$ cat src/rtl/application_selector_lcd_dfa_64_to_32.sv
// ---------------------------------------------------------------------------
// application_selector_lcd_dfa_64_to_32
//
// Avalon-ST width adapter that narrows the 64-bit LCD pixel stream to 32 bits.
// Each accepted 64-bit beat is parked in a holding register and replayed as
// one or two 32-bit beats (upper half first). A beat that ends a packet with
// four or more empty symbols fits in the upper half and is sent as a single
// word. Packet framing and the byte-level empty count are carried through.
// A sticky framing-error flag watches the incoming sop/eop/empty sequence.
//
// Ports
//   clk                sole clock, rising edge
//   reset              asynchronous, active-high
//   in_ready           sink ready (ready latency 0)
//   in_valid           sink valid
//   in_data[63:0]      symbol 0 in [63:56]
//   in_startofpacket   first beat of a packet
//   in_endofpacket     last beat of a packet
//   in_empty[2:0]      unused trailing symbols, meaningful only with eop
//   out_ready          source ready (ready latency 0)
//   out_valid          source valid
//   out_data[31:0]     symbol 0 in [31:24]
//   out_startofpacket  first word of a packet
//   out_endofpacket    last word of a packet
//   out_empty[1:0]     unused trailing symbols of the last word
//   error              sticky framing error, cleared only by reset
// ---------------------------------------------------------------------------
module application_selector_lcd_dfa_64_to_32 #(
    localparam int SYMBOL_W    = 8,
    localparam int IN_SYMBOLS  = 8,
    localparam int OUT_SYMBOLS = 4,
    localparam int IN_W        = SYMBOL_W * IN_SYMBOLS,
    localparam int OUT_W       = SYMBOL_W * OUT_SYMBOLS,
    localparam int IN_EMPTY_W  = $clog2(IN_SYMBOLS),
    localparam int OUT_EMPTY_W = $clog2(OUT_SYMBOLS)
) (
    input  logic                   clk,
    input  logic                   reset,
    output logic                   in_ready,
    input  logic                   in_valid,
    input  logic [IN_W-1:0]        in_data,
    input  logic                   in_startofpacket,
    input  logic                   in_endofpacket,
    input  logic [IN_EMPTY_W-1:0]  in_empty,
    input  logic                   out_ready,
    output logic                   out_valid,
    output logic [OUT_W-1:0]       out_data,
    output logic                   out_startofpacket,
    output logic                   out_endofpacket,
    output logic [OUT_EMPTY_W-1:0] out_empty,
    output logic                   error
);

    typedef enum logic [1:0] {
        ST_IDLE = 2'd0,
        ST_HI   = 2'd1,
        ST_LO   = 2'd2
    } state_t;

    state_t                  state;
    logic [IN_W-1:0]         hd;
    logic                    hs;
    logic                    he;
    logic [IN_EMPTY_W-1:0]   hm;
    logic                    in_pkt;

    state_t                  state_nxt;
    logic [IN_W-1:0]         hd_nxt;
    logic                    hs_nxt;
    logic                    he_nxt;
    logic [IN_EMPTY_W-1:0]   hm_nxt;
    logic                    in_pkt_nxt;
    logic                    error_nxt;

    logic                    single;
    logic                    single_nxt;
    logic                    last;
    logic                    accept;
    logic                    frame_bad;

    logic                    out_valid_nxt;
    logic [OUT_W-1:0]        out_data_nxt;
    logic                    out_sop_nxt;
    logic                    out_eop_nxt;
    logic [OUT_EMPTY_W-1:0]  out_empty_nxt;

    always_comb begin
        // A closing beat with at least OUT_SYMBOLS empty symbols has no
        // payload in its lower half.
        single = he && (hm >= IN_EMPTY_W'(OUT_SYMBOLS));
        last   = (state == ST_LO) || ((state == ST_HI) && single);

        in_ready = !reset && ((state == ST_IDLE) || (out_ready && last));
        accept   = in_valid && in_ready;

        state_nxt = state;
        case (state)
            ST_IDLE: begin
                if (accept) state_nxt = ST_HI;
            end
            ST_HI: begin
                if (out_ready) begin
                    if (single) state_nxt = accept ? ST_HI : ST_IDLE;
                    else        state_nxt = ST_LO;
                end
            end
            ST_LO: begin
                if (out_ready) state_nxt = accept ? ST_HI : ST_IDLE;
            end
            default: state_nxt = ST_IDLE;
        endcase

        hd_nxt = hd;
        hs_nxt = hs;
        he_nxt = he;
        hm_nxt = hm;
        if (accept) begin
            hd_nxt = in_data;
            hs_nxt = in_startofpacket;
            he_nxt = in_endofpacket;
            // empty is only defined on the closing beat; mid-packet values
            // are dropped so they never reach the output.
            hm_nxt = in_endofpacket ? in_empty : '0;
        end

        frame_bad  = (in_startofpacket && in_pkt)
                  || (!in_startofpacket && !in_pkt)
                  || ((in_empty != '0) && !in_endofpacket);
        in_pkt_nxt = in_pkt;
        error_nxt  = error;
        if (accept) begin
            if (in_endofpacket)        in_pkt_nxt = 1'b0;
            else if (in_startofpacket) in_pkt_nxt = 1'b1;
            if (frame_bad)             error_nxt  = 1'b1;
        end

        // Outputs are decoded from the next state/holding contents so the
        // port values themselves come straight out of flops.
        single_nxt    = he_nxt && (hm_nxt >= IN_EMPTY_W'(OUT_SYMBOLS));
        out_valid_nxt = 1'b0;
        out_data_nxt  = '0;
        out_sop_nxt   = 1'b0;
        out_eop_nxt   = 1'b0;
        out_empty_nxt = '0;
        case (state_nxt)
            ST_HI: begin
                out_valid_nxt = 1'b1;
                out_data_nxt  = hd_nxt[IN_W-1 -: OUT_W];
                out_sop_nxt   = hs_nxt;
                out_eop_nxt   = single_nxt;
                // hm - OUT_SYMBOLS keeps only the low bits when hm >= OUT_SYMBOLS
                out_empty_nxt = single_nxt ? hm_nxt[OUT_EMPTY_W-1:0] : '0;
            end
            ST_LO: begin
                out_valid_nxt = 1'b1;
                out_data_nxt  = hd_nxt[OUT_W-1:0];
                out_sop_nxt   = 1'b0;
                out_eop_nxt   = he_nxt;
                out_empty_nxt = he_nxt ? hm_nxt[OUT_EMPTY_W-1:0] : '0;
            end
            default: begin
                out_valid_nxt = 1'b0;
            end
        endcase
    end

    always_ff @(posedge clk or posedge reset) begin
        if (reset) begin
            state             <= ST_IDLE;
            hd                <= '0;
            hs                <= 1'b0;
            he                <= 1'b0;
            hm                <= '0;
            in_pkt            <= 1'b0;
            error             <= 1'b0;
            out_valid         <= 1'b0;
            out_data          <= '0;
            out_startofpacket <= 1'b0;
            out_endofpacket   <= 1'b0;
            out_empty         <= '0;
        end else begin
            state             <= state_nxt;
            hd                <= hd_nxt;
            hs                <= hs_nxt;
            he                <= he_nxt;
            hm                <= hm_nxt;
            in_pkt            <= in_pkt_nxt;
            error             <= error_nxt;
            out_valid         <= out_valid_nxt;
            out_data          <= out_data_nxt;
            out_startofpacket <= out_sop_nxt;
            out_endofpacket   <= out_eop_nxt;
            out_empty         <= out_empty_nxt;
        end
    end

endmodule

$ cat config.mk
export PLATFORM = ihp-sg13g2
export DESIGN_NAME = application_selector_lcd_dfa_64_to_32
export DESIGN_NICKNAME = d
export VERILOG_FILES = /design/src/rtl/application_selector_lcd_dfa_64_to_32.sv
export SDC_FILE = /design/constraint.sdc
export NUM_CORES = 1
export LEC_CHECK = 0
export ABC_CLOCK_PERIOD_IN_PS = 2900
export BUFFER_PORTS_ARGS = -buffer_cell sg13g2_buf_2
export CELL_PAD_IN_SITES_DETAIL_PLACEMENT = 1
export CELL_PAD_IN_SITES_GLOBAL_PLACEMENT = 1
export CORE_ASPECT_RATIO = 0.75
export CORE_MARGIN = 30
export CORE_UTILIZATION = 40
export DETAILED_ROUTE_END_ITERATION = 8
export GPL_ROUTABILITY_DRIVEN = 0
export PLACE_DENSITY = 0.77
export SLEW_MARGIN = 20
export SYNTH_ARGS = -nofsm -noshare
export SYNTH_HDL_FRONTEND = slang
export SYNTH_SLANG_ARGS = --single-unit
$ cat constraint.sdc
create_clock -name clk -period 2.9 [get_ports clk]
set_input_delay 0.29 -clock clk [delete_from_list [all_inputs] [get_ports clk]]
set_output_delay 0.29 -clock clk [all_outputs]
set_load 0.1 [all_outputs]
Yosys cells after proc, flatten, opt, wreduce, memory -nomap -nowiden:

Index checks and enable logic that the tools add are counted.
W data, S select, Z words.

* register bits: 110
* bits of input ports: 73
* output and inout bits: 39
* logic and storage cells: 61

* reduce and logical (&&, ||, !) cells: 23
* mux-type cells: 20
* order comparisons: 2
* equal/unequal tests: 4

Operators by type and width (number)
* $mux W64: 1
* $pmux W32 S2: 1
* $mux W2: 6
* $logic_and A1 B1 Y1: 9
* $mux W1: 7
* $ge A3 B3 Y1 const B: 2
* $mux W3: 2
* $pmux W2 S3: 1
* $eq A2 B1 Y1 const B: 2
* $eq A2 B2 Y1 const B: 2
* $logic_not A1 Y1: 4
* $logic_or A1 B1 Y1: 4
* $pmux W2 S2: 1
* $reduce_and A2 Y1: 2
* $reduce_bool A3 Y1: 1
* $logic_not A2 Y1: 1
* $pmux W1 S2: 1
* $reduce_bool A2 Y1: 1
* $reduce_or A2 Y1: 1

Longest topological paths before layout:

Gate-level depths: netlist of the first run.

* depth after elaboration: 15
* depth in mapped cells: 8
* mapped depth without buffers: 5

Least setup slack after synthesis of the first run:

No wires, ideal clock.

* path type: input port to flip-flop
* from: input port reset
* to: register out_data[20]
* arrival time: 2.779 ns
* cell stages on the path: 7
* library setup time: 0.119 ns
* required time: 2.781 ns
* path buffers: 2
* slack: 0.002 ns
* cell sequence: inv_1 -> nand2_1 -> buf_1 -> nor2_2 -> buf_2 -> mux2_1 -> a21o_1

* elaborated cells between the ends (all ways): 13
* those cells by class: 2 x eq/ne; 8 x mux; 3 x reduce/logical

RTL lines
* start: declaration: line 38 `input logic reset,`
* $logic_not A1 Y1 (no source line)
* $logic_and A1 B1 Y1: line 93 `in_ready = !reset && ((state == ST_IDLE) || (out_ready && last));`
* $logic_and A1 B1 Y1: line 94 `accept = in_valid && in_ready;`
* $mux W64: line 117 `if (accept) begin`
* net hd_nxt[20]: line 68 `logic [IN_W-1:0] hd_nxt;`
* $pmux W32 S2: line 145 `case (state_nxt)`
* net out_data_nxt[20]: line 82 `logic [OUT_W-1:0] out_data_nxt;`
* end signal: assignment: line 190 `out_data <= out_data_nxt;`
* end: declaration: line 47 `output logic [OUT_W-1:0] out_data,`

The timed path passes the listed nets, and every way through them passes these cells.
A chain may end at the register's enable or synchronous reset.

Final worst setup path of the first run:

* from: register state[1]
* to: register out_data[9]

* longest elaborated chain between the ends: 13
* elaborated cells between the ends (all ways): 19
* those cells by class: 4 x eq/ne; 8 x mux; 7 x reduce/logical

RTL lines
* start: declaration: line 60 `state_t state;`
* start signal: assignment: line 182 `state <= state_nxt;`
* $eq A2 B1 Y1: line 91, 97
* $logic_and A1 B1 Y1: line 91 `last = (state == ST_LO) || ((state == ST_HI) && single);`
* $logic_or A1 B1 Y1: line 91
* $logic_and A1 B1 Y1: line 93
* $logic_or A1 B1 Y1: line 93
* $logic_and A1 B1 Y1: line 93
* $logic_and A1 B1 Y1: line 94
* $mux W1: line 103, 108
* $mux W2: line 103 `if (single) state_nxt = accept ? ST_HI : ST_IDLE;`
* $mux W2: line 102 `if (out_ready) begin`
* $pmux W2 S3: line 97 `case (state)`
* $eq A2 B2 Y1 / $eq A2 B1 Y1 (equally long branches): line 145
* $pmux W32 S2 (*): line 145
* net out_data_nxt[9]: line 82

Mark *: on every way through the listed nets, which the timed path passes. The rest lies on a longest branch.

==> results by group, run 1 <==
Timing
  – Worst Skew: 0.006703 ns
  – Final TNS setup: 0 ns
  – Fin. Hold Viols: 0
  – Max Clock Freq: 0.5540 GHz
  – Max-fanout violation count: 1
  – RSZ-0062 raised after global routing: false
  – Final setup fails: 0
  – Fin crit share: 0.6225
  – Worst slew pin tran: 0.3652 ns
  – Rel. slew slack: 0.8544
  – Fin. max-slew vios: 0
  – Final setup margin: 1.095 ns
  – Minimum clock period: 1.805 ns

Worst setup path
  – Crit-path max FO: 8
  – Buf/Inv on CP: 5
  – CP delay by family, top: buffers and inverters
  – CP startpoint kind: flop
  – Critical path capture point type: flop
  – Worst Path Required: 3.08 ns
  – Worst EP arrival: 1.99 ns
  – Slowest cell on the critical path: dfrbpq_1
  – CP max stage delay: 0.25 ns
  – Cells along the critical path: nand2b_2 > a22oi_1 > buf_1 > buf_1 > buf_1 > buf_1 > buf_1 > nand3b_1 > a21oi_1 > a21o_1
  – Crit Path Class: flop to flop
  – Cell mode on critical path: buf_1

Logic synthesis
  – Count of state elements after synthesis: 110
  – Mapped Nets: 450
  – Simple-gate share of the synthesized area: 0.1020
  – Synth Instances: 377
  – Main combinational cell family by area after synthesis: compound AO/OA/AOI/OAI gates
  – Area fraction in compound gates after synthesis: 0.1370
  – Syn Area/Cell: 22.03 um^2
  – Synthesized area: 8305 um^2
  – Ys Warns: 1
  – Mux cell area share after synthesis: 0.07647
  – Sequential-to-total area share from yosys stat: 0.6489
  – Post-synth cell types: 23
  – XOR/XNOR share of the synthesized area: 0.001748

GRT
  – Number of global-route vias before repair: 3744
  – Metal3 Use GR: 0.1027
  – Metal2 GRT Util: 0.1309
  – Antenna violations before repair: 0
  – Largest net degree at the start of global routing: 17
  – Gr busiest metal: Metal2
  – GR Overflow Total: 0
  – Metal4 Use GR: 0
  – First-pass GRT wire length: 26940 um
  – GRT Util Overall: 0.05769

Route
  – WL/cell: 33.62 um
  – Via density: 6.195
  – Router iterations before antenna repair: 4
  – Drt first-iter violations: 104
  – Antenna Nets Post-Route: 0
  – Via count: 3296
  – Routed WL: 17890 um
  – Detailed-route DRC error count: 0

Placed design
  – PortBufs: 111
  – Post-DP HPWL: 14390 um
  – DP Cell Count: 513
  – Placed cell areas: 9449 um^2
  – Pre-CTS setup slack: 0.9452 ns

Cells and area
  – Non-filler cells, final: 532
  – Commonest non-fill, non-tap cell in the layout: buf_2
  – Design area: 10210 um^2
  – Fillers: 1260
  – Layout cell share with drive strength beyond 1: 0.2462
  – Diode count: 0
  – Most frequent cells in the layout: buf_2 (112), dfrbpq_1 (110), buf_1 (52), o21ai_1 (39)
  – Area Growth Syn to Fin: 22.94%
  – Final nets: 605

Power
  – Max IR drop VDD: 0.003421 V
  – Static Leak: 640.4 nW
  – Pwr Total: 5.072 mW
  – PwrDens: 496.8 nW/um^2

Hold path
  – Min-Delay Path Class: input port to flop

Floorplanning
  – Tap Count: 0
  – Die span in y: 184.8 um
  – Placeable Area: 20090 um^2
  – Initial Utilization: 0.4134
  – Row count: 32
  – Die area: 41830 um^2
  – I/O pin cnt: 112
  – Chip width: 226.4 um

Clock tree
  – CTS clk-pin slew, worst paths: 0.03 ns
  – H-Tree Depth: 4
  – Hold Buf Count CTS: 0
  – Setup Fix Bufs, Post-CTS: 0
  – Post-CTS Resized: 0
  – TritonCTS clock tree: done
  – Clk sink count: 110
  – CTS Buf Count: 17
  – Root Driver: buf_8
  – Clock tree buffer depth: 2
  – Worst-Skew Late Latency: 0.30 ns

Status
  – Status: complete, but fails checks
  – Failing checks: fanout limit

Flow run
  – Max Cap Violations: 0
per-stage QoR:
| step | utilization | hold slack [ns] |
|---|---|---|
| global route | 0.5082 | 0.1589 |
| finish | 0.5082 | 0.1813 |
| detailed placement | 0.4704 | 0.2886 |
| floorplan | - | 0.2691 |
| CTS | 0.5082 | 0.1596 |
| global placement | 0.4704 | 0.2769 |
state kept, by name, indices dropped and copies added, names as in the netlist:
register           count
hd                    64
out_data              32
hm                     3
out_empty              2
state                  2
error                  1
he                     1
hs                     1
in_pkt                 1
out_endofpacket        1
out_startofpacket      1
out_valid              1
synthesized netlist by cell type, drive strengths merged:
master,n,area (um^2)
inv,6,32.66
mux2,35,635.0
a22oi,3,32.55
nand3b,35,444.5
nand2,34,246.8
nor2b,3,27.22
nor3,1,9.072
xor2,1,14.52
a21oi,35,317.5
a21o,33,419.1
dfrbpq,110,5389
a221oi,1,14.52
nor2,4,32.66
buf,28,248.6
and2,6,54.43
nand3,1,9.072
o21ai,39,353.8
nand2b,2,23.59
layout make-up:
type,instances,area [um^2],share of cell area
timing repair buffer,164,1393,0.1365
inverter,6,32.66,0.003199
sequential,110,5389,0.5278
clock buffer,17,749.3,0.07340
clock inverter,2,10.89,0.001066
multi-input combinational,233,2635,0.2580
logic make-up (layout without fill, tap and decap cells):
kind of cell           count (synthesis)  count (layout)
AO/OA/AOI/OAI                        111             111
XOR/XNOR                               1               1
buffers and inverters                 34             189
AND/OR/NAND/NOR                       86              86
multiplexers                          35              35
flip-flops                           110             110
worst min-delay path: stages:
cell	delay (ns)
buf_2	0.06
nand3b_1	0.05
nand2_1	0.05
worst paths after layout:
path                        startpoint  slack, ns  cells after the start          end
setup / recovery              state[1]       1.09                     10  out_data[9]
hold / removal             in_data[52]       0.18                      3       hd[52]
setup reg to reg              state[1]       1.09                     10  out_data[9]
hold reg to reg                  error       0.29                      1        error
max in group asynchronous        reset       1.60                      6       hd[21]
min in group asynchronous        reset       0.34                      2       hd[31]
layer usage:
| layer | wire length [um] | vias up | share of wire |
|---|---|---|---|
| Metal1 | - | 1715 | - |
| Metal2 | 9048 | 1569 | 0.51 |
| Metal3 | 8799 | 12 | 0.49 |
| Metal4 | 37 | 0 | 0.0021 |
| Metal5 | 0 | - | 0 |
report_power, final:
| group | switching [mW] | total, mW | internal, mW |
|---|---|---|---|
| registers | 0.0796 | 2.70 | 2.62 |
| clock network | 0.422 | 1.25 | 0.828 |
| logic | 0.779 | 1.12 | 0.344 |
Power figures use the tool's default switching activity.
==> run 2, diff against run 1 <==
--- a/config.mk
+++ b/config.mk
@@ -5,7 +5,7 @@
 export SDC_FILE = /design/constraint.sdc
 export NUM_CORES = 1
 export LEC_CHECK = 0
-export ABC_CLOCK_PERIOD_IN_PS = 2900
+export ABC_CLOCK_PERIOD_IN_PS = 1600
 export BUFFER_PORTS_ARGS = -buffer_cell sg13g2_buf_2
 export CELL_PAD_IN_SITES_DETAIL_PLACEMENT = 1
 export CELL_PAD_IN_SITES_GLOBAL_PLACEMENT = 1
==> constraint.sdc (replaced) <==
create_clock -name clk -period 1.6 [get_ports clk]
set_input_delay 0.16 -clock clk [delete_from_list [all_inputs] [get_ports clk]]
set_output_delay 0.16 -clock clk [all_outputs]
set_load 0.1 [all_outputs]
==> results by group, run 2 (synthesized netlist as in run 1, its figures left out) <==
Floorplanning
  – Die span in y: 184.8 um
  – Tap Count: 0
  – I/O pin cnt: 112
  – Row count: 32
  – Chip width: 226.4 um
  – Placeable Area: 20090 um^2
  – Initial Utilization: 0.4134
  – Die area: 41830 um^2

Power
  – Static Leak: 639.3 nW
  – Clock power frac: 0.244
  – Comb power frac: 0.226
  – Switching share of power: 0.2512
  – Share of total power in sequential cells: 0.531
  – P_int: 6.905 mW
  – PwrDens: 892.9 nW/um^2
  – Net Switching: 2.317 mW
  – Max IR drop VDD: 0.01465 V

Timing
  – Worst Skew: 0.003214 ns
  – Worst slew pin tran: 0.3680 ns
  – Max Clock Freq: 0.6849 GHz
  – Fin. Hold Viols: 0
  – Minimum clock period: 1.460 ns
  – Fin crit share: 0.9125
  – Final setup fails: 0
  – Fin. max-slew vios: 0
  – Max-fanout violation count: 1
  – Rel. slew slack: 0.8532
  – RSZ-0062 raised after global routing: false
  – Final TNS setup: 0 ns

Clock tree
  – Clk sink count: 110
  – Root Driver: buf_8
  – CTS Buf Count: 17
  – Worst-Skew Late Latency: 0.30 ns
  – TritonCTS clock tree: done
  – H-Tree Depth: 4
  – Clock tree buffer depth: 2
  – CTS clk-pin slew, worst paths: 0.03 ns
  – Hold Buf Count CTS: 0

Status
  – Failing checks: fanout limit
  – Status: complete, but fails checks

Placed design
  – PortBufs: 111
  – DP Cell Count: 520
  – Post-DP HPWL: 14510 um

GRT
  – GRT Util Overall: 0.05878
  – Antenna violations before repair: 0
  – Number of global-route vias before repair: 3704
  – First-pass GRT wire length: 27090 um
  – GR Overflow Total: 0
  – Largest net degree at the start of global routing: 17

Route
  – Metal3 routed wirelength: 8759 um
  – Sum of routed wire segments on Metal2: 9271 um
  – Detailed-route DRC error count: 0
  – Router iterations before antenna repair: 4
  – Drt first-iter violations: 111
  – Metal4 wire len: 65 um
  – Via density: 6.035
  – Antenna Nets Post-Route: 0
  – Routed WL: 18100 um
  – Via count: 3253
  – WL/cell: 33.57 um

Cells and area
  – Largest Register: hd
  – Area Growth Syn to Fin: 24.36%
  – Non-filler cells, final: 539
  – Largest registers: hd (64), out_data (32), hm (3)
  – Layout cell share with drive strength beyond 1: 0.2616
  – Max reg flops: 64
  – Diode count: 0
  – Commonest non-fill, non-tap cell in the layout: buf_2
  – Final nets: 612
  – Most frequent cells in the layout: buf_2 (116), dfrbpq_1 (110), buf_1 (50), o21ai_1 (39)

Worst setup path
  – Reg2reg setup slack: 0.22 ns
  – CP startpoint kind: flop
  – Worst Path Required: 1.44 ns
  – Worst EP arrival: 1.30 ns
  – Crit-path max FO: 8
  – Crit Path Class: flop to primary output
  – Critical path capture point type: primary output

Flow run
  – Max Cap Violations: 0

Hold path
  – Min-Delay Path Class: input port to flop
## run 2: layer usage
layer	GRT usage	vias to the layer above	share of wire
Metal2	0.1353	1508	0.51
Metal1	-	1727	-
Metal3	0.1031	18	0.48
Metal5	0	-	0
Metal4	0	0	0.0036
## run 2: cell type report
type,instances,area (um^2)
fillers,1250,9761
flip-flops and latches,110,5389
multi-input cells,233,2635
repair buffers,171,1506
clock buffers,17,749.3
inverters,6,38.10
clock inverters,2,10.89
## run 2: critical path, stage by stage, from the launching register on
cell and delay [ns]:
dfrbpq_1 0.21, and2_1 0.13, a22oi_1 0.11, buf_2 0.13, buf_2 0.12, nor2_1 0.08, buf_2 0.23
## run 2: per-stage QoR
step | setup slack, ns | util | hold slack (ns) | total power, mW | instance area (um^2)
2_1_floorplan | 0.1207 | - | 0.2316 | 6.462 | 8310
3_3_place_gp | 0.2487 | 0.4761 | 0.2732 | 6.953 | 9564
3_5_place_dp | 0.1899 | 0.4761 | 0.2838 | 7.019 | 9564
4_1_cts | 0.04496 | 0.5139 | 0.02346 | 9.300 | 10320
5_1_grt | 0.03875 | 0.5141 | 0.03100 | 9.546 | 10330
6_report | 0.1399 | 0.5141 | 0.04911 | 9.222 | 10330
## run 2: path summary, 6_finish.rpt
path,startpoint,endpoint,cells past startpoint
hold reg to reg,error,error,1
setup / recovery,hm[2],in_ready,6
max in group asynchronous,reset,hd[13],6
min in group asynchronous,reset,hd[28],2
setup reg to reg,state[1],out_data[3],8
hold / removal,in_data[36],hd[36],3
## run 2: timing repair
| item | in CTS | in global routing |
|---|---|---|
| resized for setup | 0 | 2 |
| setup buffers | 0 | 0 |
| endpoints found under the setup margin | 0 | 1 |
## run 2: power by group through the flow
stage          combinational, mW  sequential (mW)  clock (mW)
5_1_grt                     2.23             4.93        2.38
3_5_place_dp                2.09             4.93           0
3_3_place_gp                2.04             4.91           0
4_1_cts                     2.11             4.90        2.29
6_report                    2.08             4.89        2.25
2_1_floorplan              0.779             5.68           0
==> run 3, diff against run 2 <==
--- a/config.mk
+++ b/config.mk
@@ -6,15 +6,15 @@
 export NUM_CORES = 1
 export LEC_CHECK = 0
 export ABC_CLOCK_PERIOD_IN_PS = 1600
-export BUFFER_PORTS_ARGS = -buffer_cell sg13g2_buf_2
 export CELL_PAD_IN_SITES_DETAIL_PLACEMENT = 1
 export CELL_PAD_IN_SITES_GLOBAL_PLACEMENT = 1
 export CORE_ASPECT_RATIO = 0.75
 export CORE_MARGIN = 30
-export CORE_UTILIZATION = 40
+export CORE_UTILIZATION = 45
 export DETAILED_ROUTE_END_ITERATION = 8
+export DONT_BUFFER_PORTS = 1
 export GPL_ROUTABILITY_DRIVEN = 0
-export PLACE_DENSITY = 0.77
+export PLACE_DENSITY = 0.76
 export SLEW_MARGIN = 20
 export SYNTH_ARGS = -nofsm -noshare
 export SYNTH_HDL_FRONTEND = slang
==> results by group, run 3 (synthesized netlist as in run 1, its figures left out) <==
Status
  – Status: complete, but fails checks
  – Failing checks: fanout limit

Route
  – Detailed-route DRC error count: 0
  – Drt first-iter violations: 145
  – Router iterations before antenna repair: 4
  – WL/cell: 38.84 um
  – Routed WL: 18800 um
  – Via count: 3163
  – Antenna Nets Post-Route: 0
  – Via density: 6.535

Cells and area
  – Design area: 10240 um^2
  – Layout cell share with drive strength beyond 1: 0.06405
  – Commonest non-fill, non-tap cell in the layout: dfrbpq_1
  – Max reg flops: 64
  – Area Growth Syn to Fin: 23.27%
  – Diode count: 0
  – Largest registers: hd (64), out_data (32), hm (3)
  – Most frequent cells in the layout: dfrbpq_1 (110), dlygate4sd3_1 (56), buf_1 (50), o21ai_1 (39)
  – Final nets: 557
  – Fin util: 0.5583
  – Fillers: 1071
  – Largest Register: hd

Timing
  – Fin. max-slew vios: 0
  – Max Clock Freq: 0.6793 GHz
  – Fin Hold WS: 0.01482 ns
  – Fin crit share: 0.9201
  – Final setup fails: 0
  – Final TNS setup: 0 ns
  – Worst slew pin tran: 0.5384 ns
  – Final setup margin: 0.1278 ns
  – Max-fanout violation count: 1
  – Minimum clock period: 1.472 ns
  – Rel. slew slack: 0.7853
  – Worst Skew: 0.002725 ns
  – RSZ-0062 raised after global routing: false
  – Fin. Hold Viols: 0

Clock tree
  – CTS Buf Count: 17
  – H-Tree Depth: 4
  – Setup Fix Bufs, Post-CTS: 0
  – Clock tree buffer depth: 2
  – TritonCTS clock tree: done
  – Clk sink count: 110
  – CTS clk-pin slew, worst paths: 0.03 ns
  – Root Driver: buf_8
  – Worst-Skew Late Latency: 0.30 ns

Flow run
  – Max Cap Violations: 0

GRT
  – Largest net degree at the start of global routing: 17
  – GR Overflow Total: 0
  – First-pass GRT wire length: 28100 um
  – Antenna violations before repair: 0
  – Number of global-route vias before repair: 3618
  – GRT Util Overall: 0.06551

Worst setup path
  – Worst Path Required: 1.44 ns
  – R2r startpoint: state[1]
  – Cell mode on critical path: buf_2
  – CP delay by family, top: buffers and inverters
  – Buf/Inv on CP: 4
  – Crit Path Class: flop to primary output
  – Worst EP arrival: 1.31 ns
  – Critical path launch point: state[1]
  – Crit-path max FO: 8
  – CP startpoint kind: flop
  – Slowest cell on the critical path: dfrbpq_1
  – CP max stage delay: 0.23 ns
  – Critical path capture point type: primary output
  – Cells along the critical path: nand2b_2 > a22oi_1 > buf_2 > buf_2 > buf_2 > nor2_2 > buf_8

Floorplanning
  – I/O pin cnt: 112
  – Tap Count: 0
  – Die span in y: 177.6 um
  – Chip width: 216.9 um
  – Die area: 38520 um^2
  – Initial Utilization: 0.4529
  – Placeable Area: 18340 um^2
  – Row count: 31

Placed design
  – Pre-CTS setup slack: 0.2195 ns
  – Post-DP HPWL: 13560 um
  – PortBufs: 0
  – Placed cell areas: 8557 um^2

Power
  – PwrDens: 894.6 nW/um^2
  – Max IR drop VDD: 0.009924 V
  – Static Leak: 548.6 nW

Hold path
  – Min-Delay Path Class: input port to flop
  – Hold_sp: in_data[15]
-- run 3: path summary, 6_finish.rpt --
kind,endpoint,slack [ns],depth (start not counted)
worst max-delay path,in_ready,0.13,7
worst min-delay path,hd[15],0.01,1
worst max register to register,out_data[15],0.20,5
worst min register to register,hd[44],0.30,2
max in group asynchronous,out_data[12],0.83,4
min in group asynchronous,hd[56],0.16,2
-- run 3: repair_timing --
action | in CTS | in global routing
hold buffers | 52 | 4
hold endpoints to repair | 52 | 4
resized for setup | 0 | 2
endpoints found under the setup margin | 0 | 1
-- run 3: routing by layer --
layer,vias up,GRT usage,wire length (um)
Metal5,-,0,0
Metal1,1626,-,-
Metal3,12,0.1071,8497
Metal4,0,0,98
Metal2,1525,0.1614,10200
-- run 3: report_power, final --
part	internal, mW	total [mW]	switching [mW]
sequential	4.75	5.75	0.998
clock	1.50	2.28	0.776
combinational	0.567	1.13	0.567
-- run 3: through the flow --
stage               total power [mW]  std cells
floorplan                      6.462        377
global placement               6.745        409
detailed placement             6.811        409
CTS                            9.192        480
global route                   9.465        484
finish                         9.158        484
-- run 3: layout make-up --
class / count / area [um^2] / share of cell area
Sequential cell: 110 / 5389 / 0.5264
Multi-Input combinational cell: 233 / 2638 / 0.2577
Timing Repair Buffer: 116 / 1412 / 0.1379
Clock buffer: 17 / 749.3 / 0.07320
Inverter: 6 / 38.10 / 0.003722
Clock inverter: 2 / 10.89 / 0.001063
-- run 3: worst reg2reg max path: stages, from the launching register on --
cell      delay, ns
dfrbpq_1       0.23
nand2b_2       0.09
o21ai_1        0.44
buf_8          0.21
buf_1          0.16
a21o_1         0.15
